This design was run with a modified .lib file in place of the original IHP SG13G2 PDK's. Gate delays, capacitances and power were changed (see the excerpt below), so these are not the results of the original IHP SG13G2. The PDK's .lef, .gds and wire RC files are unchanged.

$ cat src/rtl/sap1_controller.sv
// SAP-1 controller-sequencer: a one-hot six-state ring counter (T1..T6)
// plus a combinational control-word decoder for LDA, ADD, SUB, OUT and HLT.
// All other opcodes execute as a six-cycle NOP.
module sap1_controller (
  input  logic       clk,
  input  logic       rst,
  input  logic [3:0] opcode,
  output logic [5:0] t_state,
  output logic       halted,
  output logic       pc_inc,
  output logic       pc_out,
  output logic       mar_load,
  output logic       ram_out,
  output logic       ir_load,
  output logic       ir_out,
  output logic       a_load,
  output logic       a_out,
  output logic       b_load,
  output logic       alu_sub,
  output logic       alu_out,
  output logic       out_load
);

  typedef enum logic [5:0] {
    T1 = 6'b000001,
    T2 = 6'b000010,
    T3 = 6'b000100,
    T4 = 6'b001000,
    T5 = 6'b010000,
    T6 = 6'b100000
  } state_t;

  localparam logic [3:0] OP_LDA = 4'h0;
  localparam logic [3:0] OP_ADD = 4'h1;
  localparam logic [3:0] OP_SUB = 4'h2;
  localparam logic [3:0] OP_OUT = 4'hE;
  localparam logic [3:0] OP_HLT = 4'hF;

  state_t state;
  state_t state_next;
  logic   halted_next;

  assign t_state = state;

  // Ring counter and sticky halt flag; reset wins over everything else.
  always_ff @(posedge clk) begin
    if (rst) begin
      state  <= T1;
      halted <= 1'b0;
    end else begin
      state  <= state_next;
      halted <= halted_next;
    end
  end

  // Next-state: advance the ring, freeze at T4 on HLT, recover any
  // non-one-hot pattern to T1.
  always_comb begin
    state_next  = T1;
    halted_next = halted;
    case (state)
      T1: state_next = T2;
      T2: state_next = T3;
      T3: state_next = T4;
      T4: begin
        if (halted || opcode == OP_HLT) begin
          state_next  = T4;
          halted_next = 1'b1;
        end else begin
          state_next  = T5;
        end
      end
      T5: state_next = T6;
      T6: state_next = T1;
      default: state_next = T1;
    endcase
  end

  // Control-word decode; reset and halt silence every strobe. Each state
  // enables at most one bus driver, so the bus never sees contention.
  always_comb begin
    pc_inc   = 1'b0;
    pc_out   = 1'b0;
    mar_load = 1'b0;
    ram_out  = 1'b0;
    ir_load  = 1'b0;
    ir_out   = 1'b0;
    a_load   = 1'b0;
    a_out    = 1'b0;
    b_load   = 1'b0;
    alu_sub  = 1'b0;
    alu_out  = 1'b0;
    out_load = 1'b0;
    if (!rst && !halted) begin
      case (state)
        T1: begin
          pc_out   = 1'b1;
          mar_load = 1'b1;
        end
        T2: pc_inc = 1'b1;
        T3: begin
          ram_out = 1'b1;
          ir_load = 1'b1;
        end
        T4: begin
          if (opcode == OP_LDA || opcode == OP_ADD || opcode == OP_SUB) begin
            ir_out   = 1'b1;
            mar_load = 1'b1;
          end else if (opcode == OP_OUT) begin
            a_out    = 1'b1;
            out_load = 1'b1;
          end
        end
        T5: begin
          if (opcode == OP_LDA) begin
            ram_out = 1'b1;
            a_load  = 1'b1;
          end else if (opcode == OP_ADD || opcode == OP_SUB) begin
            ram_out = 1'b1;
            b_load  = 1'b1;
          end
        end
        T6: begin
          if (opcode == OP_ADD || opcode == OP_SUB) begin
            alu_out = 1'b1;
            a_load  = 1'b1;
            alu_sub = (opcode == OP_SUB);
          end
        end
        default: ;
      endcase
    end
  end

endmodule

$ cat config.mk
export PLATFORM = ihp-sg13g2
export DESIGN_NAME = sap1_controller
export DESIGN_NICKNAME = d
export VERILOG_FILES = /design/src/rtl/sap1_controller.sv
export SDC_FILE = /design/constraint.sdc
export NUM_CORES = 1
export LEC_CHECK = 0
export ABC_CLOCK_PERIOD_IN_PS = 1300
export BUFFER_PORTS_ARGS = -buffer_cell sg13g2_buf_4
export CAP_MARGIN = 25
export CORE_AREA = 20 20 83 86
export CTS_CLUSTER_DIAMETER = 200
export DETAILED_ROUTE_END_ITERATION = 10
export DIE_AREA = 0 0 103 106
export HOLD_SLACK_MARGIN = 0.1
export LIB_FILES = /design/modified/sg13g2_stdcell_typ_1p20V_25C.lib
export PLACE_DENSITY = 0.46
export SLEW_MARGIN = 40
export SYNTH_ARGS = -nofsm -noshare
export SYNTH_HDL_FRONTEND = slang
export SYNTH_SLANG_ARGS = --single-unit
$ cat constraint.sdc
create_clock -name clk -period 1.3 [get_ports clk]
set_clock_uncertainty 0.05 [all_clocks]
set_input_delay 0.26 -clock clk [delete_from_list [all_inputs] [get_ports clk]]
set_output_delay 0.26 -clock clk [all_outputs]
set_load 0.01 [all_outputs]
$ cat ihp-sg13g2_excerpts/config.mk
# Excerpt of ihp-sg13g2/config.mk
# The design's config.mk overrides what is set with ?=.
export DONT_USE_CELLS += \
sg13g2_lgcp_1 \
sg13g2_sighold \
sg13g2_slgcp_1 \
sg13g2_dfrbp_2
export CORE_MARGIN ?= 17.5
export PLACE_DENSITY ?= 0.65
export MIN_ROUTING_LAYER    ?= Metal2
export MAX_ROUTING_LAYER    ?= Metal5
$ cat ihp-sg13g2_excerpts/tech.lef
# Excerpt of ihp-sg13g2/lef/sg13g2_tech.lef
LAYER Metal2
  TYPE ROUTING ;
  DIRECTION VERTICAL ;
  PITCH 0.48 ;
  WIDTH 0.20 ;
END Metal2
LAYER Metal3
  TYPE ROUTING ;
  DIRECTION HORIZONTAL ;
  PITCH 0.42 ;
  WIDTH 0.20 ;
END Metal3
LAYER Metal4
  TYPE ROUTING ;
  DIRECTION VERTICAL ;
  PITCH 0.48 ;
  WIDTH 0.20 ;
END Metal4
LAYER Metal5
  TYPE ROUTING ;
  DIRECTION HORIZONTAL ;
  PITCH 0.42 ;
  WIDTH 0.20 ;
END Metal5
# Excerpt of ihp-sg13g2/lef/sg13g2_stdcell.lef
SITE CoreSite
  CLASS CORE ;
  SIZE 0.48 BY 3.78 ;
END CoreSite
$ cat ihp-sg13g2_excerpts/setRC.tcl
# Excerpt of ihp-sg13g2/setRC.tcl
# kohm/um and pF/um, for estimates until the routed wires are extracted.
set_layer_rc -layer Metal2 -resistance 2.53519E-03 -capacitance 1.69121E-04
set_layer_rc -layer Metal3 -resistance 1.54329E-03 -capacitance 1.82832E-04
set_layer_rc -layer Metal4 -resistance 6.31424E-04 -capacitance 1.66454E-04
set_layer_rc -layer Metal5 -resistance 6.84051E-04 -capacitance 8.57431E-05
set_wire_rc -signal -resistance 2.07259E-03 -capacitance 1.73072E-04
set_wire_rc -clock -resistance 2.48603E-03 -capacitance 1.44812E-04
$ cat ihp-sg13g2_excerpts/modified/cells.lib
/* modified .lib (not the original values) */
/* An excerpt, not the whole library; the values are the modified ones that the flow read. It holds,
   for a selection of cell families, the type with the most instances after synthesis of run 1. Some
   cells of the worst setup path after layout of run 1 are included. Delay tables are given for some
   arcs of that path, cut to the rows and columns near its slews and loads. Further tables are
   examples, with their first few index points only. Everything else is left out. */
/* /design/modified/sg13g2_stdcell_typ_1p20V_25C.lib (modified) */
library (sg13g2_stdcell_typ_1p20V_25C) {
  delay_model : table_lookup;
  capacitive_load_unit (1,pf);
  leakage_power_unit : "1pW";
  time_unit : "1ns";
  voltage_unit : "1V";
  nom_voltage : 1.2;
  power_lut_template (POWER_7x7ds1) {
    variable_1 : input_transition_time;
    variable_2 : total_output_net_capacitance;
  }
  lu_table_template (TIMING_DELAY_7x7ds1) {
    variable_1 : input_net_transition;
    variable_2 : total_output_net_capacitance;
  }
  power_lut_template (passive_POWER_7x1ds1) {
    variable_1 : input_transition_time;
  }
  cell (sg13g2_a22oi_1) {
    area : 10.8486;
    cell_leakage_power : 84.7077;
    pin (Y) {
      direction : "output";
      function : "!((A1*A2)+(B1*B2))";
      timing () {
        related_pin : "A1";
        timing_sense : negative_unate;
        timing_type : combinational;
        cell_rise (TIMING_DELAY_7x7ds1) {
          index_1 ("0.0186, 0.0966");
          index_2 ("0.001, 0.0234");
          values ( \
            "0.0410972, 0.141018", \
            "0.0623413, 0.166331" \
          );
        }
      }
    }
    pin (A1) {
      direction : "input";
      capacitance : 0.00251392;
      rise_capacitance : 0.00249526;
      fall_capacitance : 0.00253259;
    }
    pin (A2) {
      direction : "input";
      capacitance : 0.00250751;
      rise_capacitance : 0.00254912;
      fall_capacitance : 0.00246591;
    }
    pin (B1) {
      direction : "input";
      capacitance : 0.00246067;
      rise_capacitance : 0.00257179;
      fall_capacitance : 0.00234957;
    }
    pin (B2) {
      direction : "input";
      capacitance : 0.00244247;
      rise_capacitance : 0.00249382;
      fall_capacitance : 0.00239112;
    }
  }
  cell (sg13g2_buf_1) {
    area : 7.2576;
    cell_leakage_power : 91.5631;
    pin (X) {
      direction : "output";
      function : "A";
    }
    pin (A) {
      direction : "input";
      capacitance : 0.00235393;
      rise_capacitance : 0.00238444;
      fall_capacitance : 0.00232341;
    }
  }
  cell (sg13g2_buf_4) {
    area : 14.5152;
    pin (X) {
      direction : "output";
      function : "A";
      timing () {
        related_pin : "A";
        timing_sense : positive_unate;
        timing_type : combinational;
        cell_rise (TIMING_DELAY_7x7ds1) {
          index_1 ("0.0186, 0.0966");
          index_2 ("0.001, 0.0936");
          values ( \
            "0.0411004, 0.0849538", \
            "0.065286, 0.109825" \
          );
        }
      }
    }
    pin (A) {
      direction : "input";
      capacitance : 0.00385024;
      rise_capacitance : 0.00401357;
      fall_capacitance : 0.00368691;
    }
  }
  cell (sg13g2_dfrbpq_1) {
    area : 48.9888;
    cell_leakage_power : 265.468;
    pin (Q) {
      direction : "output";
      function : "IQ";
      timing () {
        related_pin : "CLK";
        timing_sense : non_unate;
        timing_type : rising_edge;
        cell_rise (TIMING_DELAY_7x7ds1) {
          index_1 ("0.0186, 0.0966, 0.174");
          index_2 ("0.001, 0.0234, 0.039");
          values ( \
            "0.10004, 0.141796, 0.169518", \
            "0.124085, 0.166209, 0.194006", \
            "0.140513, 0.18256, 0.210349" \
          );
        }
      }
    }
    pin (CLK) {
      direction : "input";
      capacitance : 0.00229883;
      rise_capacitance : 0.00246456;
      fall_capacitance : 0.00210549;
      internal_power () {
        rise_power (passive_POWER_7x1ds1) {
          index_1 ("0.0186, 0.0966, 0.174");
          values ( \
            "0.0114887, 0.0110869, 0.0111144" \
          );
        }
      }
    }
    pin (D) {
      direction : "input";
      capacitance : 0.00117828;
      rise_capacitance : 0.00116991;
      fall_capacitance : 0.00118667;
    }
    pin (RESET_B) {
      direction : "input";
      capacitance : 0.00422193;
      rise_capacitance : 0.00423017;
      fall_capacitance : 0.00421506;
    }
    ff (IQ,IQN) {
      clear : "RESET_B'";
      clocked_on : "CLK";
      next_state : "D";
    }
  }
  cell (sg13g2_inv_1) {
    area : 5.4432;
    cell_leakage_power : 64.2633;
    pin (Y) {
      direction : "output";
      function : "!(A)";
      timing () {
        related_pin : "A";
        timing_sense : negative_unate;
        timing_type : combinational;
        cell_rise (TIMING_DELAY_7x7ds1) {
          index_1 ("0.0186, 0.0966");
          index_2 ("0.001, 0.0234");
          values ( \
            "0.0205647, 0.0848969", \
            "0.0398334, 0.127379" \
          );
        }
      }
    }
    pin (A) {
      direction : "input";
      capacitance : 0.00332624;
      rise_capacitance : 0.00338627;
      fall_capacitance : 0.00326622;
    }
  }
  cell (sg13g2_nand2_1) {
    area : 7.2576;
    cell_leakage_power : 41.4353;
    pin (Y) {
      direction : "output";
      function : "!(A*B)";
      timing () {
        related_pin : "A";
        timing_sense : negative_unate;
        timing_type : combinational;
        cell_fall (TIMING_DELAY_7x7ds1) {
          index_1 ("0.174, 0.3294");
          index_2 ("0.001, 0.0234");
          values ( \
            "0.0453832, 0.138827", \
            "0.0575005, 0.177437" \
          );
        }
      }
      internal_power () {
        related_pin : "B";
        rise_power (POWER_7x7ds1) {
          index_1 ("0.0186, 0.0966, 0.174");
          index_2 ("0.001, 0.0234, 0.039");
          values ( \
            "0.00234014, 0.00251714, 0.00248753", \
            "0.00215713, 0.00235383, 0.00236007", \
            "0.0022967, 0.00227985, 0.00232437" \
          );
        }
      }
    }
    pin (A) {
      direction : "input";
      capacitance : 0.00225103;
      rise_capacitance : 0.00228356;
      fall_capacitance : 0.00221849;
    }
    pin (B) {
      direction : "input";
      capacitance : 0.00232293;
      rise_capacitance : 0.0024149;
      fall_capacitance : 0.00223096;
    }
  }
  cell (sg13g2_nor2_1) {
    area : 7.2576;
    cell_leakage_power : 57.2172;
    pin (Y) {
      direction : "output";
      function : "!(A+B)";
      timing () {
        related_pin : "B";
        timing_sense : negative_unate;
        timing_type : combinational;
        cell_rise (TIMING_DELAY_7x7ds1) {
          index_1 ("0.0186, 0.0966");
          index_2 ("0.001, 0.0234, 0.039");
          values ( \
            "0.0329626, 0.156132, 0.239919", \
            "0.054236, 0.188965, 0.272844" \
          );
        }
      }
      internal_power () {
        related_pin : "B";
        rise_power (POWER_7x7ds1) {
          index_1 ("0.0186, 0.0966");
          index_2 ("0.001, 0.0234");
          values ( \
            "0.00257644, 0.00305833", \
            "0.00248022, 0.00276618" \
          );
        }
      }
    }
    pin (A) {
      direction : "input";
      capacitance : 0.00234132;
      rise_capacitance : 0.00231938;
      fall_capacitance : 0.00236327;
    }
    pin (B) {
      direction : "input";
      capacitance : 0.00224768;
      rise_capacitance : 0.00230443;
      fall_capacitance : 0.00219091;
    }
  }
  cell (sg13g2_nor4_1) {
    area : 10.8864;
    pin (Y) {
      direction : "output";
      function : "!(A+B+C+D)";
      timing () {
        related_pin : "B";
        timing_sense : negative_unate;
        timing_type : combinational;
        cell_rise (TIMING_DELAY_7x7ds1) {
          index_1 ("0.0186, 0.0966, 0.174");
          index_2 ("0.001, 0.0234");
          values ( \
            "0.103205, 0.351369", \
            "0.126513, 0.37582", \
            "0.142099, 0.395353" \
          );
        }
      }
    }
    pin (A) {
      direction : "input";
      capacitance : 0.0022998;
      rise_capacitance : 0.00227335;
      fall_capacitance : 0.00232624;
    }
    pin (B) {
      direction : "input";
      capacitance : 0.00231231;
      rise_capacitance : 0.00230528;
      fall_capacitance : 0.00231933;
    }
    pin (C) {
      direction : "input";
      capacitance : 0.00228869;
      rise_capacitance : 0.00229935;
      fall_capacitance : 0.00227803;
    }
    pin (D) {
      direction : "input";
      capacitance : 0.00218109;
      rise_capacitance : 0.00225183;
      fall_capacitance : 0.00211036;
    }
  }
  cell (sg13g2_o21ai_1) {
    area : 9.072;
    cell_leakage_power : 107.644;
    pin (Y) {
      direction : "output";
      function : "!((A1+A2)*B1)";
      timing () {
        related_pin : "A1";
        timing_sense : negative_unate;
        timing_type : combinational;
        cell_rise (TIMING_DELAY_7x7ds1) {
          index_1 ("0.0186, 0.0966, 0.174");
          index_2 ("0.001, 0.0234, 0.039");
          values ( \
            "0.05481, 0.183374, 0.271407", \
            "0.0781856, 0.209946, 0.298211", \
            "0.0933849, 0.232687, 0.321275" \
          );
        }
      }
    }
    pin (A1) {
      direction : "input";
      capacitance : 0.00300068;
      rise_capacitance : 0.00308312;
      fall_capacitance : 0.00291824;
    }
    pin (A2) {
      direction : "input";
      capacitance : 0.00297313;
      rise_capacitance : 0.00313951;
      fall_capacitance : 0.00280676;
    }
    pin (B1) {
      direction : "input";
      capacitance : 0.00285657;
      rise_capacitance : 0.00293666;
      fall_capacitance : 0.00277648;
    }
  }
  cell (sg13g2_or2_1) {
    area : 9.072;
    cell_leakage_power : 90.767;
    pin (X) {
      direction : "output";
      function : "(A+B)";
      timing () {
        related_pin : "A";
        timing_sense : positive_unate;
        timing_type : combinational;
        cell_rise (TIMING_DELAY_7x7ds1) {
          index_1 ("0.0186, 0.0966, 0.174");
          index_2 ("0.001, 0.0234");
          values ( \
            "0.0332564, 0.0721812", \
            "0.0551829, 0.0944165", \
            "0.0693232, 0.10907" \
          );
        }
      }
    }
    pin (A) {
      direction : "input";
      capacitance : 0.00212313;
      rise_capacitance : 0.002115;
      fall_capacitance : 0.00213124;
    }
    pin (B) {
      direction : "input";
      capacitance : 0.00197552;
      rise_capacitance : 0.00202011;
      fall_capacitance : 0.00193093;
    }
  }
  cell (sg13g2_tiehi) {
    area : 7.2576;
    cell_leakage_power : 60.9694;
    pin (L_HI) {
      direction : "output";
      function : "1";
    }
  }
  cell (sg13g2_xor2_1) {
    area : 14.5152;
    cell_leakage_power : 190.362;
    pin (X) {
      direction : "output";
      function : "(A^B)";
      timing () {
        related_pin : "A";
        timing_sense : non_unate;
        timing_type : combinational;
        cell_rise (TIMING_DELAY_7x7ds1) {
          index_1 ("0.0186, 0.0966");
          index_2 ("0.001, 0.0234");
          values ( \
            "0.0375848, 0.122027", \
            "0.0558973, 0.143211" \
          );
        }
      }
    }
    pin (A) {
      direction : "input";
      capacitance : 0.00603253;
      rise_capacitance : 0.00610433;
      fall_capacitance : 0.00596072;
    }
    pin (B) {
      direction : "input";
      capacitance : 0.00539239;
      rise_capacitance : 0.00547761;
      fall_capacitance : 0.00530717;
    }
  }
}
# results with the modified .lib
[After elaboration in Yosys (flattened, before gate mapping)]
Cells that the tools add are included.
Operators by class
  reduce and logical (&&, ||, !) cells: 9
  equal/unequal tests: 10
  muxes and demuxes: 32
Operators by type and width (count)
  $pmux 6 s5: 1
  $mux 1: 27
  $eq 4x4->1 const B: 2
  $eq 6x1->1 const B: 1
  $eq 6x2->1 const B: 1
  $eq 6x3->1 const B: 1
  $eq 6x4->1 const B: 1
  $eq 6x5->1 const B: 1
  $eq 6x6->1 const B: 1
  $pmux 1 s2: 3
  $mux 5: 1
  $eq 4x1->1 const B: 1
  $eq 4x2->1 const B: 1
  $logic_not 4->1: 1
  $logic_or 1x1->1: 4
  $logic_not 1->1: 2
  $reduce_and 2->1: 1
  $logic_and 1x1->1: 1
Storage, ports and cells
  flip-flop bits (word level): 7
  output and inout port bits: 19
  input port bits: 6
  word-level logic and storage cells: 53

[Depth between registers and ports, before layout]
Gate-level depths: netlist of run 1.
  depth in word-level cells: 6
  mapped depth: 4
  mapped depth without buffers: 4

[Worst setup path before layout of run 1]
OpenSTA, ideal clock, no wires.
  path type: reg2out
  start: reg state[4], in the netlist t_state[4]
  end: out out_load
  path slack: 0.277 ns
  required time: 0.990 ns
  cell stages (with the launch flop): 5
  buffers on the path: 1
  arrival: 0.713 ns
  path through: dfrbpq_1 -> nor4_2 -> nand3b_1 -> nor4_1 -> buf_1
Between the ends
  longest elaborated chain between the ends: 3
Ends and longest elaborated chain
  from (decl): RTL line 39  | state_t state;
  from (signal assigned): RTL line 51  | state <= state_next;
  $eq 6x4->1
  $mux 1 (2 in a row)
  to (decl): RTL line 21  | output logic out_load
Every way passes these cells.

[Worst setup path after layout of run 1]
  start: in rst
  end: out mar_load
Between the ends
  longest elaborated chain between the ends: 3
Ends and longest elaborated chain
  from (decl): RTL line 6  | input logic rst,
  $logic_not 1->1: RTL line 94  | if (!rst && !halted) begin
  $logic_and 1x1->1: RTL line 94
  $mux 1: RTL line 94
  to (decl): RTL line 12  | output logic mar_load,
Every way passes these cells.

[Use of the excerpt's cells after synthesis of run 1]
Cells by type
  nor2_1: count 12, area 87.1 µm²
  dfrbpq_1: count 7, area 342.9 µm²
  nand2_1: count 7, area 50.8 µm²
  nor4_1: count 5, area 54.4 µm²
  o21ai_1: count 3, area 27.2 µm²
  or2_1: count 3, area 27.2 µm²
  inv_1: count 3, area 16.3 µm²
  xor2_1: count 2, area 29.0 µm²
  a22oi_1: count 2, area 21.7 µm²
  buf_1: count 1, area 7.3 µm²
  tiehi: count 1, area 7.3 µm²
  types not in the excerpt (10): count 17, area 206.8 µm²
  total: count 63, area 878.1 µm²

[Worst setup path after layout of run 1, arc by arc]
Loads are pin plus wire capacitance. Wire resistance can move a delay away from a plain table lookup.
Start of the path
  path type: in2out
  input arrival: 0.2600 ns
Arc by arc
  buf_4: pins A to X, transitions fall to fall, input wire delay 0.0001 ns, input transition 0.0001 ns, output load 0.0211 pF, arc delay 0.0390 ns
  nor4_1: pins B to Y, transitions fall to rise, input wire delay 0.0004 ns, input transition 0.0170 ns, output load 0.0143 pF, arc delay 0.2499 ns
  nand2_1: pins A to Y, transitions rise to fall, input wire delay 0.0001 ns, input transition 0.2661 ns, output load 0.0078 pF, arc delay 0.0856 ns
  nor2_1: pins B to Y, transitions fall to rise, input wire delay 0.0000 ns, input transition 0.0645 ns, output load 0.0077 pF, arc delay 0.0844 ns
  or2_1: pins A to X, transitions rise to rise, input wire delay 0.0001 ns, input transition 0.0796 ns, output load 0.0046 pF, arc delay 0.0567 ns
  buf_4: pins A to X, transitions rise to rise, input wire delay 0.0000 ns, input transition 0.0180 ns, output load 0.0128 pF, arc delay 0.0464 ns
End of the path
  arrival: 0.8229 ns
  required time: 0.9900 ns
  path slack: 0.1671 ns

# results with the modified .lib
==> impl_metrics.csv, run 1 <==
group,metric,value,unit
setup_path,cpMostUsedCell,"buf_4",
job,drv_cap,0,
layout,syn2layout_area_growth,49.4,%
global_routing,antenna_found_initial,0,
yosys,synth_ff_type,"dfrbpq_1",
global_routing,overflow,0,
placement,hpwl,1920,um
yosys,yosys-top-cells-count,"nor2_1, dfrbpq_1, nand2_1",
setup_path,crit_start,"rst",
floorplanning,std_cell_rows,16,
sta,fin_crit,1.13,ns
outcome,status,"finished clean",
placement,pre_cts_ws,0.164,ns
placement,dp.cells,94,
yosys,synth_largest_area_cell,"dfrbpq_1",
setup_path,max_stage_delay,0.25,ns
sta,rsz0062_at_grt,"no",
global_routing,grt_pass1_vias,580,
routing,wl_per_cell,22.6,um
routing,vias,505,
yosys,ys_seq_area_frac,0.391,
layout,fin_util,0.348,
yosys,yosysTopAreaCellShare,0.391,
clock_tree,h-tree-depth,1,
sta,fmaxAchievable,883,MHz
floorplanning,die_h,106,um
sta,fin_ws,0.167,ns
yosys,syn_avg_cell_area,13.9,sq um
sta,worst_pin_slew,0.266,ns
sta,setup_tns,0,ns
clock_tree,cts_root_buf,"buf_2",
sta,hold_viol,0,
layout,final_layout_size_suffix_gt1_frac,0.306,
routing,drc,0,
setup_path,crit_type,"input port to primary output",
routing,drt_wl_total,2220,um
sta,drv_fanout,0,
setup_path,r2r_cells,4,
sta,fin_crit_sh,0.871,
floorplanning,initial_core_util,0.233,
routing,metal3_length,1040,um
setup_path,startpoint_type,"input port",
layout,nets,105,
clock_tree,cts-resized-gates,0,
power_and_ir_drop,peakVddDrop,7.52,mV
yosys,yosys_warnings,1,
clock_tree,clk_pin_slew,0.03,ns
setup_path,rrSetupSlack,0.55,ns
sta,finalSetupViolCount,0,
placement,io_buffers,24,
global_routing,grt.total_usage,0.0303,
clock_tree,cts_buffer_depth,2,
layout,nFillCells,256,
setup_path,critPathRequiredTime,0.99,ns
routing,wl_metal4,4,um
power_and_ir_drop,p_per_area,550,mW/mm^2
routing,drt-metal2-wl,1170,um
routing,via_per_inst,5.15,
routing,first_pass_iters,3,
yosys,yosysMostFrequentCell,"nor2_1",
routing,ant_nets,0,
power_and_ir_drop,p_leak,0.163,uW
floorplanning,die_x,103,um
clock_tree,cts_buffers,3,
min_path,holdPathEnd,"halted",
floorplanning,coreArea,0.00377,sq mm
setup_path,worstPathCellList,"buf_4 > nor4_1 > nand2_1 > nor2_1 > or2_1 > buf_4",
layout,finalNonFillerCells,98,
clock_tree,cts_hold_buf,0,
clock_tree,cts_tree,"done",
clock_tree,post-cts-setup-buffers,0,
setup_path,reg2reg_from,"t_state[0]",
yosys,synth_area,878,sq um
routing,drt_iter0_markers,23,
setup_path,worst_setup_path_end_kind,"primary output",
global_routing,grt_max_degree,9,
min_path,hold_path_startpoint,"halted",
setup_path,r2r_end,"t_state[4]",
yosys,syn_inst,63,
setup_path,slowest_stage,"nor4_1",
floorplanning,dieArea,0.0109,sq mm
yosys,synth_cell_types,21,
global_routing,grt_pass1_wl,3520,um
clock_tree,clock_sinks,7,
sta,maxSlewHeadroom,0.894,
yosys,ys_ff_latch,7,
floorplanning,pin_count,25,
min_path,min_path_type,"register to register",
placement,place_congestion,0.520,
sta,slew_viol_final,0,
clock_tree,clk_latency,0.08,ns
floorplanning,tap_cells,0,
setup_path,worstPathArrival,0.82,ns
min_path,hold_depth,2,
layout,num_antenna_cells,0,
setup_path,cp_max_fo,6,
yosys,ys_top_cells_by_area,"dfrbpq_1, nor2_1, nor4_1",
through the flow:
| step | hold slack [ns] | power, uW | area (sq um) |
|---|---|---|---|
| 2_1_floorplan | 0.166 | 478 | 922 |
| 3_3_place_gp | 0.196 | 605 | 1280 |
| 3_5_place_dp | 0.183 | 604 | 1280 |
| 4_1_cts | 0.193 | 728 | 1310 |
| 5_1_grt | 0.216 | 758 | 1310 |
| 6_report | 0.189 | 722 | 1310 |
how the worst max path moves through the flow:
stage,end,slack [ns],cells past startpoint
after floorplan,out_load,0.28,4
after global placement,mar_load,0.21,6
after detailed placement,mar_load,0.16,6
after CTS,mar_load,0.16,6
after global routing,mar_load,0.07,6
final,mar_load,0.17,6
state kept, by name, summed over array words and instances (netlist names):
register,cells
t_state,6
halted,1
kinds of logic (layout without fill, tap and decap cells):
group,after synthesis,count (layout),share of synthesized area
AO/OA/AOI/OAI,8,8,0.0908
XOR/XNOR,2,2,0.0331
buffers and inverters,4,33,0.0269
flip-flops,7,7,0.391
other,1,7,0.00827
AND/OR/NAND/NOR,41,41,0.450
cell type report:
class | instances | area (sq um) | share of cell area
tie cells | 7 | 50.8 | 0.0387
repair buffers | 26 | 363 | 0.277
clock buffers | 4 | 34.5 | 0.0263
flip-flops and latches | 7 | 343 | 0.261
multi-input cells | 51 | 504 | 0.385
inverters | 3 | 16.3 | 0.0124
metal layers:
layer | share of wire | track usage | vias up
Metal5 | 0 | 0 | -
Metal4 | 0.0018 | 0 | 0
Metal3 | 0.47 | 0.0517 | 2
Metal2 | 0.53 | 0.0726 | 217
Metal1 | - | - | 286
layout by cell type (no fill, tap or decap), types with 3 or more instances in the layout:
cell	count
nand2_1	7
dfrbpq_1	7
or2_1	3
nor2b_1	3
nor2_1	12
buf_2	3
buf_4	24
buf_1	3
o21ai_1	3
nand3b_1	3
inv_1	3
tiehi	7
nor4_1	5
critical path, delay by kind of cell:
| family | cells | cell delay, ns |
|---|---|---|
| and+or+nand+nor | 4 | 0.48 |
| buffers and inverters | 2 | 0.09 |
power breakdown:
group | internal [uW] | switching (uW) | total (uW)
clock network | 77.5 | 44.7 | 122
registers | 344 | 32.2 | 376
logic | 142 | 80.8 | 223
total | 564 | 158 | 722
Note: power is estimated with default switching activity, not from simulation.
==> inputs of run 2 (changes only) <==
--- a/config.mk
+++ b/config.mk
@@ -5,7 +5,7 @@
 export SDC_FILE = /design/constraint.sdc
 export NUM_CORES = 1
 export LEC_CHECK = 0
-export ABC_CLOCK_PERIOD_IN_PS = 1300
+export ABC_CLOCK_PERIOD_IN_PS = 900
 export BUFFER_PORTS_ARGS = -buffer_cell sg13g2_buf_4
 export CAP_MARGIN = 25
 export CORE_AREA = 20 20 83 86
@@ -14,7 +14,7 @@
 export DIE_AREA = 0 0 103 106
 export HOLD_SLACK_MARGIN = 0.1
 export LIB_FILES = /design/modified/sg13g2_stdcell_typ_1p20V_25C.lib
-export PLACE_DENSITY = 0.46
+export PLACE_DENSITY = 0.48
 export SLEW_MARGIN = 40
 export SYNTH_ARGS = -nofsm -noshare
 export SYNTH_HDL_FRONTEND = slang
==> constraint.sdc (replaced) <==
create_clock -name clk -period 0.9 [get_ports clk]
set_clock_uncertainty 0.05 [all_clocks]
set_input_delay 0.18 -clock clk [delete_from_list [all_inputs] [get_ports clk]]
set_output_delay 0.18 -clock clk [all_outputs]
set_load 0.05 [all_outputs]
# results with the modified .lib
==> impl_metrics.csv, run 2 (synthesis gave the netlist of run 1 again) <==
group,metric,value,unit
outcome,status,"finished clean",
setup_path,slowest_stage,"nor4_2",
floorplanning,tap_cells,0,
sta,finalSetupViolCount,0,
layout,final_layout_size_suffix_gt1_frac,0.491,
setup_path,reg2reg_from,"t_state[0]",
clock_tree,clock_sinks,7,
power_and_ir_drop,p_seq_frac,0.410,
sta,hold_viol,0,
power_and_ir_drop,peakVddDrop,3.26,mV
setup_path,crit_family,"simple AND/OR/NAND/NOR gates",
layout,syn2layout_area_growth,71.7,%
power_and_ir_drop,clkPwrFrac,0.138,
setup_path,crit_type,"register to primary output",
floorplanning,pin_count,25,
clock_tree,clk_pin_slew,0.03,ns
setup_path,rrSetupSlack,0.15,ns
clock_tree,cts_root_buf,"buf_2",
clock_tree,cts_buffer_depth,2,
placement,place_congestion,0.548,
global_routing,antenna_found_initial,0,
sta,fin_crit,0.884,ns
setup_path,cp_max_fo,2,
power_and_ir_drop,power.switching,372,uW
setup_path,worst_setup_path_end_kind,"primary output",
power_and_ir_drop,p_per_area,856,mW/mm^2
setup_path,r2r_cells,7,
floorplanning,coreArea,0.00377,sq mm
job,drv_cap,0,
min_path,holdPathEnd,"halted",
layout,num_antenna_cells,0,
sta,maxSlewHeadroom,0.955,
routing,drc,0,
setup_path,startpoint_type,"register",
global_routing,grt_pass1_vias,607,
clock_tree,h-tree-depth,1,
setup_path,worstPathCellList,"nor4_2 > nand3b_1 > buf_2 > nor2_2 > buf_1 > buf_8",
placement,pre_cts_ws,0.0317,ns
sta,slew_viol_final,0,
floorplanning,dieArea,0.0109,sq mm
placement,dp.cells,96,
global_routing,grt_pass1_wl,3800,um
routing,drt_iter0_markers,34,
clock_tree,cts_tree,"done",
floorplanning,initial_core_util,0.233,
setup_path,max_stage_delay,0.13,ns
routing,drt_wl_total,2420,um
sta,rsz0062_at_grt,"yes",
clock_tree,cts_hold_buf,0,
clock_tree,clk_latency,0.08,ns
routing,wl_per_cell,22.4,um
setup_path,crit_buf_inv,3,
routing,first_pass_iters,4,
min_path,min_path_type,"input port to register",
sta,drv_fanout,0,
sta,worst_pin_slew,0.112,ns
sta,whs,0.139,ns
power_and_ir_drop,comb_power_share,0.452,
global_routing,overflow,0,
setup_path,critPathRequiredTime,0.67,ns
clock_tree,cts_buffers,3,
placement,io_buffers,24,
setup_path,r2r_end,"t_state[4]",
layout,mostFrequentLayoutCells,"buf_4, buf_1, nor2_1",
min_path,hold_depth,2,
power_and_ir_drop,p_sw_frac,0.288,
sta,fin_ws,0.0158,ns
layout,largest_register_ffs,6,
power_and_ir_drop,internal_power,919,uW
layout,nets,115,
sta,fmaxAchievable,1130,MHz
floorplanning,die_h,106,um
sta,fin_crit_sh,0.982,
setup_path,worstPathArrival,0.65,ns
layout,final_common_cell,"buf_4",
min_path,hold_path_startpoint,"rst",
routing,ant_nets,0,
power_and_ir_drop,p_leak,0.151,uW
routing,via_per_inst,5.14,
layout,finalNonFillerCells,108,
sta,setup_tns,0,ns
routing,vias,555,
placement,hpwl,1970,um
global_routing,grt.total_usage,0.0322,
floorplanning,std_cell_rows,16,
floorplanning,die_x,103,um
global_routing,grt_max_degree,9,
==> run 2: changes by cell type in the layout (fill, tap and decap cells not counted), sizes merged <==
cell  change
buf      +10
==> run 2: per-stage QoR <==
stage	utilization	area [sq um]	total power [uW]
floorplan	-	1000	829
global placement	0.362	1360	1030
detailed placement	0.362	1360	1030
CTS	0.387	1460	1240
global route	0.400	1510	1350
finish	0.400	1510	1290
==> run 2: metal layers <==
metal	vias to the layer above	wire (um)	global-route usage	part of all wire
Metal5	-	0	0	0
Metal4	0	18	0	0.0074
Metal3	7	1180	0.0566	0.49
Metal1	307	-	-	-
Metal2	241	1230	0.0745	0.51
==> run 2: worst max path at each step <==
| stage | start | endpoint | slack, ns | cells past startpoint |
|---|---|---|---|---|
| after global routing | t_state[0] | ir_out | -0.05 | 6 |
| after CTS | t_state[5] | a_out | -0.01 | 5 |
| after floorplan | t_state[0] | out_load | -0.28 | 4 |
| final | t_state[0] | ir_out | 0.02 | 6 |
| after detailed placement | rst | mar_load | 0.03 | 6 |
| after global placement | t_state[0] | mar_load | 0.05 | 6 |
==> run 2: timing repair <==
action / CTS / global route
hold endpoints to repair: 0 / 0
endpoints found under the setup margin: 4 / 10
setup buffers: 5 / 3
pin swaps: 3 / 7
gates resized for setup: 3 / 4
==> run 2: cell type report <==
class | count | area [sq um]
Inverter | 3 | 16.3
Tie cell | 7 | 50.8
Sequential cell | 7 | 356
Fill cell | 252 | 2270
Multi-Input combinational cell | 51 | 572
Timing Repair Buffer | 36 | 479
Clock buffer | 4 | 34.5
==> run 2: worst reg2reg max path, delay by kind of cell, from the launching register on <==
family,cells,stage delay (ns)
compound gates,2,0.17
buf+inv,3,0.16
simple gates,2,0.17
flops,1,0.12
==> run 2: power by group through the flow <==
stage | combinational (uW) | sequential [uW] | clock (uW)
2_1_floorplan | 216 | 613 | 0
3_3_place_gp | 479 | 554 | 0
3_5_place_dp | 477 | 554 | 0
4_1_cts | 524 | 531 | 182
5_1_grt | 622 | 536 | 195
6_report | 584 | 530 | 178
==> inputs of run 3 (changes only) <==
--- a/config.mk
+++ b/config.mk
@@ -5,6 +5,7 @@
 export SDC_FILE = /design/constraint.sdc
 export NUM_CORES = 1
 export LEC_CHECK = 0
+export ABC_AREA = 1
 export ABC_CLOCK_PERIOD_IN_PS = 900
 export BUFFER_PORTS_ARGS = -buffer_cell sg13g2_buf_4
 export CAP_MARGIN = 25
==> constraint.sdc (replaced) <==
create_clock -name clk -period 0.9 [get_ports clk]
set_clock_uncertainty 0.05 [all_clocks]
set_input_delay 0.09 -clock clk [delete_from_list [all_inputs] [get_ports clk]]
set_output_delay 0.09 -clock clk [all_outputs]
set_load 0.05 [all_outputs]
# results with the modified .lib
==> impl_metrics.csv, run 3 <==
group,metric,value,unit
layout,syn2layout_area_growth,52.9,%
routing,vias,491,
clock_tree,cts_buffer_depth,2,
yosys,yosys-top-cells-count,"nor2_1, nand2_1, dfrbpq_1",
setup_path,r2r_cells,5,
sta,finalSetupViolCount,0,
power_and_ir_drop,p_leak,0.160,uW
setup_path,rrSetupSlack,0.19,ns
routing,wl_metal4,22,um
global_routing,antenna_found_initial,0,
yosys,yosysMostFrequentCell,"nor2_1",
sta,slew_viol_final,0,
placement,hpwl,1870,um
power_and_ir_drop,p_per_area,801,mW/mm^2
layout,mostFrequentLayoutCells,"buf_4, nor2_1, nand2_1, tiehi, inv_1",
global_routing,grt_max_degree,7,
sta,worst_pin_slew,0.157,ns
setup_path,reg2reg_from,"t_state[1]",
routing,via_per_inst,4.72,
floorplanning,die_x,103,um
layout,finalInstanceArea,0.00134,sq mm
min_path,hold_depth,3,
clock_tree,cts_tree,"done",
min_path,holdPathEnd,"t_state[0]",
global_routing,grt_pass1_wl,3480,um
placement,place_congestion,0.560,
setup_path,crit_buf_inv,1,
layout,final_common_cell,"buf_4",
floorplanning,std_cell_rows,16,
clock_tree,clock_sinks,7,
outcome,status,"finished clean",
layout,nFillCells,264,
setup_path,worst_setup_path_end_kind,"primary output",
power_and_ir_drop,power,1080,uW
routing,metal3_length,997,um
sta,fin_ws,0.0859,ns
yosys,synth_area,878,sq um
layout,num_antenna_cells,0,
yosys,syn_inst,69,
min_path,min_path_type,"input port to register",
yosys,yosysTopAreaCellShare,0.390,
setup_path,worstPathCellList,"nor2_2 > and2_1 > nand2_1 > or2_1 > o21ai_1 > buf_4",
layout,largest_register_ffs,6,
routing,drc,0,
sta,hold_viol,0,
clock_tree,post-cts-setup-buffers,0,
clock_tree,cts_root_buf,"buf_2",
yosys,yosys_warnings,1,
routing,wl_per_cell,20.2,um
power_and_ir_drop,peakVddDrop,4.79,mV
clock_tree,clk_latency,0.08,ns
sta,fin_crit_sh,0.905,
floorplanning,dieArea,0.0109,sq mm
layout,nets,111,
setup_path,startpoint_type,"register",
placement,dpl_cell_area,0.00129,sq mm
clock_tree,clk_pin_slew,0.03,ns
layout,fin_util,0.356,
floorplanning,tap_cells,0,
sta,rsz0062_at_grt,"no",
global_routing,grt_pass1_vias,552,
floorplanning,die_h,106,um
routing,drt_iter0_markers,29,
global_routing,grt.total_usage,0.0304,
yosys,ys_ff_latch,7,
min_path,hold_path_startpoint,"rst",
setup_path,r2r_end,"t_state[3]",
setup_path,max_stage_delay,0.12,ns
routing,ant_nets,0,
job,drv_cap,0,
clock_tree,h-tree-depth,1,
setup_path,slowest_stage,"dfrbpq_2",
sta,drv_fanout,0,
yosys,syn_avg_cell_area,12.7,sq um
floorplanning,coreArea,0.00377,sq mm
yosys,synth_ff_type,"dfrbpq_1",
placement,io_buffers,24,
setup_path,crit_family,"simple AND/OR/NAND/NOR gates",
sta,fin_crit,0.814,ns
sta,fmaxAchievable,1230,MHz
yosys,ys_seq_area_frac,0.390,
yosys,ys_top_cells_by_area,"dfrbpq_1, nor2_1, nor2b_2",
layout,final_layout_size_suffix_gt1_frac,0.433,
floorplanning,initial_core_util,0.233,
sta,maxSlewHeadroom,0.937,
yosys,synth_largest_area_cell,"dfrbpq_1",
sta,setup_tns,0,ns
global_routing,overflow,0,
floorplanning,pin_count,25,
setup_path,critPathRequiredTime,0.76,ns
setup_path,cp.depth,6,
placement,pre_cts_ws,0.169,ns
yosys,synth_cell_types,20,
routing,first_pass_iters,4,
setup_path,worstPathArrival,0.67,ns
clock_tree,cts_buffers,3,
setup_path,cp_max_fo,5,
routing,drt_wl_total,2100,um
routing,drt-metal2-wl,1080,um
setup_path,crit_type,"register to primary output",
## run 3: through the flow
stage / instances / hold slack, ns
4_1_cts: 104 / 0.118
6_report: 104 / 0.121
5_1_grt: 104 / 0.123
3_3_place_gp: 99 / 0.127
2_1_floorplan: 75 / 0.0749
3_5_place_dp: 99 / 0.126
## run 3: worst max path at each step
stage,start,to
after floorplan,t_state[1],out_load
after global placement,t_state[1],a_out
after detailed placement,rst,a_load
after CTS,halted,a_load
after global routing,t_state[1],a_out
final,halted,a_load
## run 3: cell type report
class                   count  area, sq um  area share
multi-input cells          52          492       0.366
clock buffers               4         34.5      0.0257
tie cells                   7         50.8      0.0378
flip-flops and latches      7          347       0.258
repair buffers             26          372       0.277
inverters                   8         47.2      0.0351
## run 3: routing by layer
layer	global-route usage	part of all wire	up-vias
Metal1	-	-	282
Metal2	0.0795	0.51	205
Metal3	0.0471	0.47	4
Metal4	0	0.010	0
Metal5	0	0	-
## run 3: where the power goes
group / switching [uW] / internal, uW
registers: 18.8 / 483
logic: 205 / 187
clock network: 69.8 / 112
total: 293 / 782
## run 3: tightest hold or removal path, cell delays in order
cell and delay [ns]:
buf_4 0.04, inv_1 0.03, nand2_2 0.05
## run 3: repair_timing
item                      in CTS  in global routing
gates resized for setup        0                  0
hold buffers                   1                  0
hold endpoints to repair       1                  0
## run 3: kinds of logic (layout without fill, tap and decap cells)
logic type,after synthesis,count (layout),share of synthesized area
AND/OR/NAND/NOR,46,46,0.477
AO/OA/AOI/OAI,6,6,0.0620
other,1,7,0.00826
flip-flops,7,7,0.390
buffers and inverters,9,38,0.0620
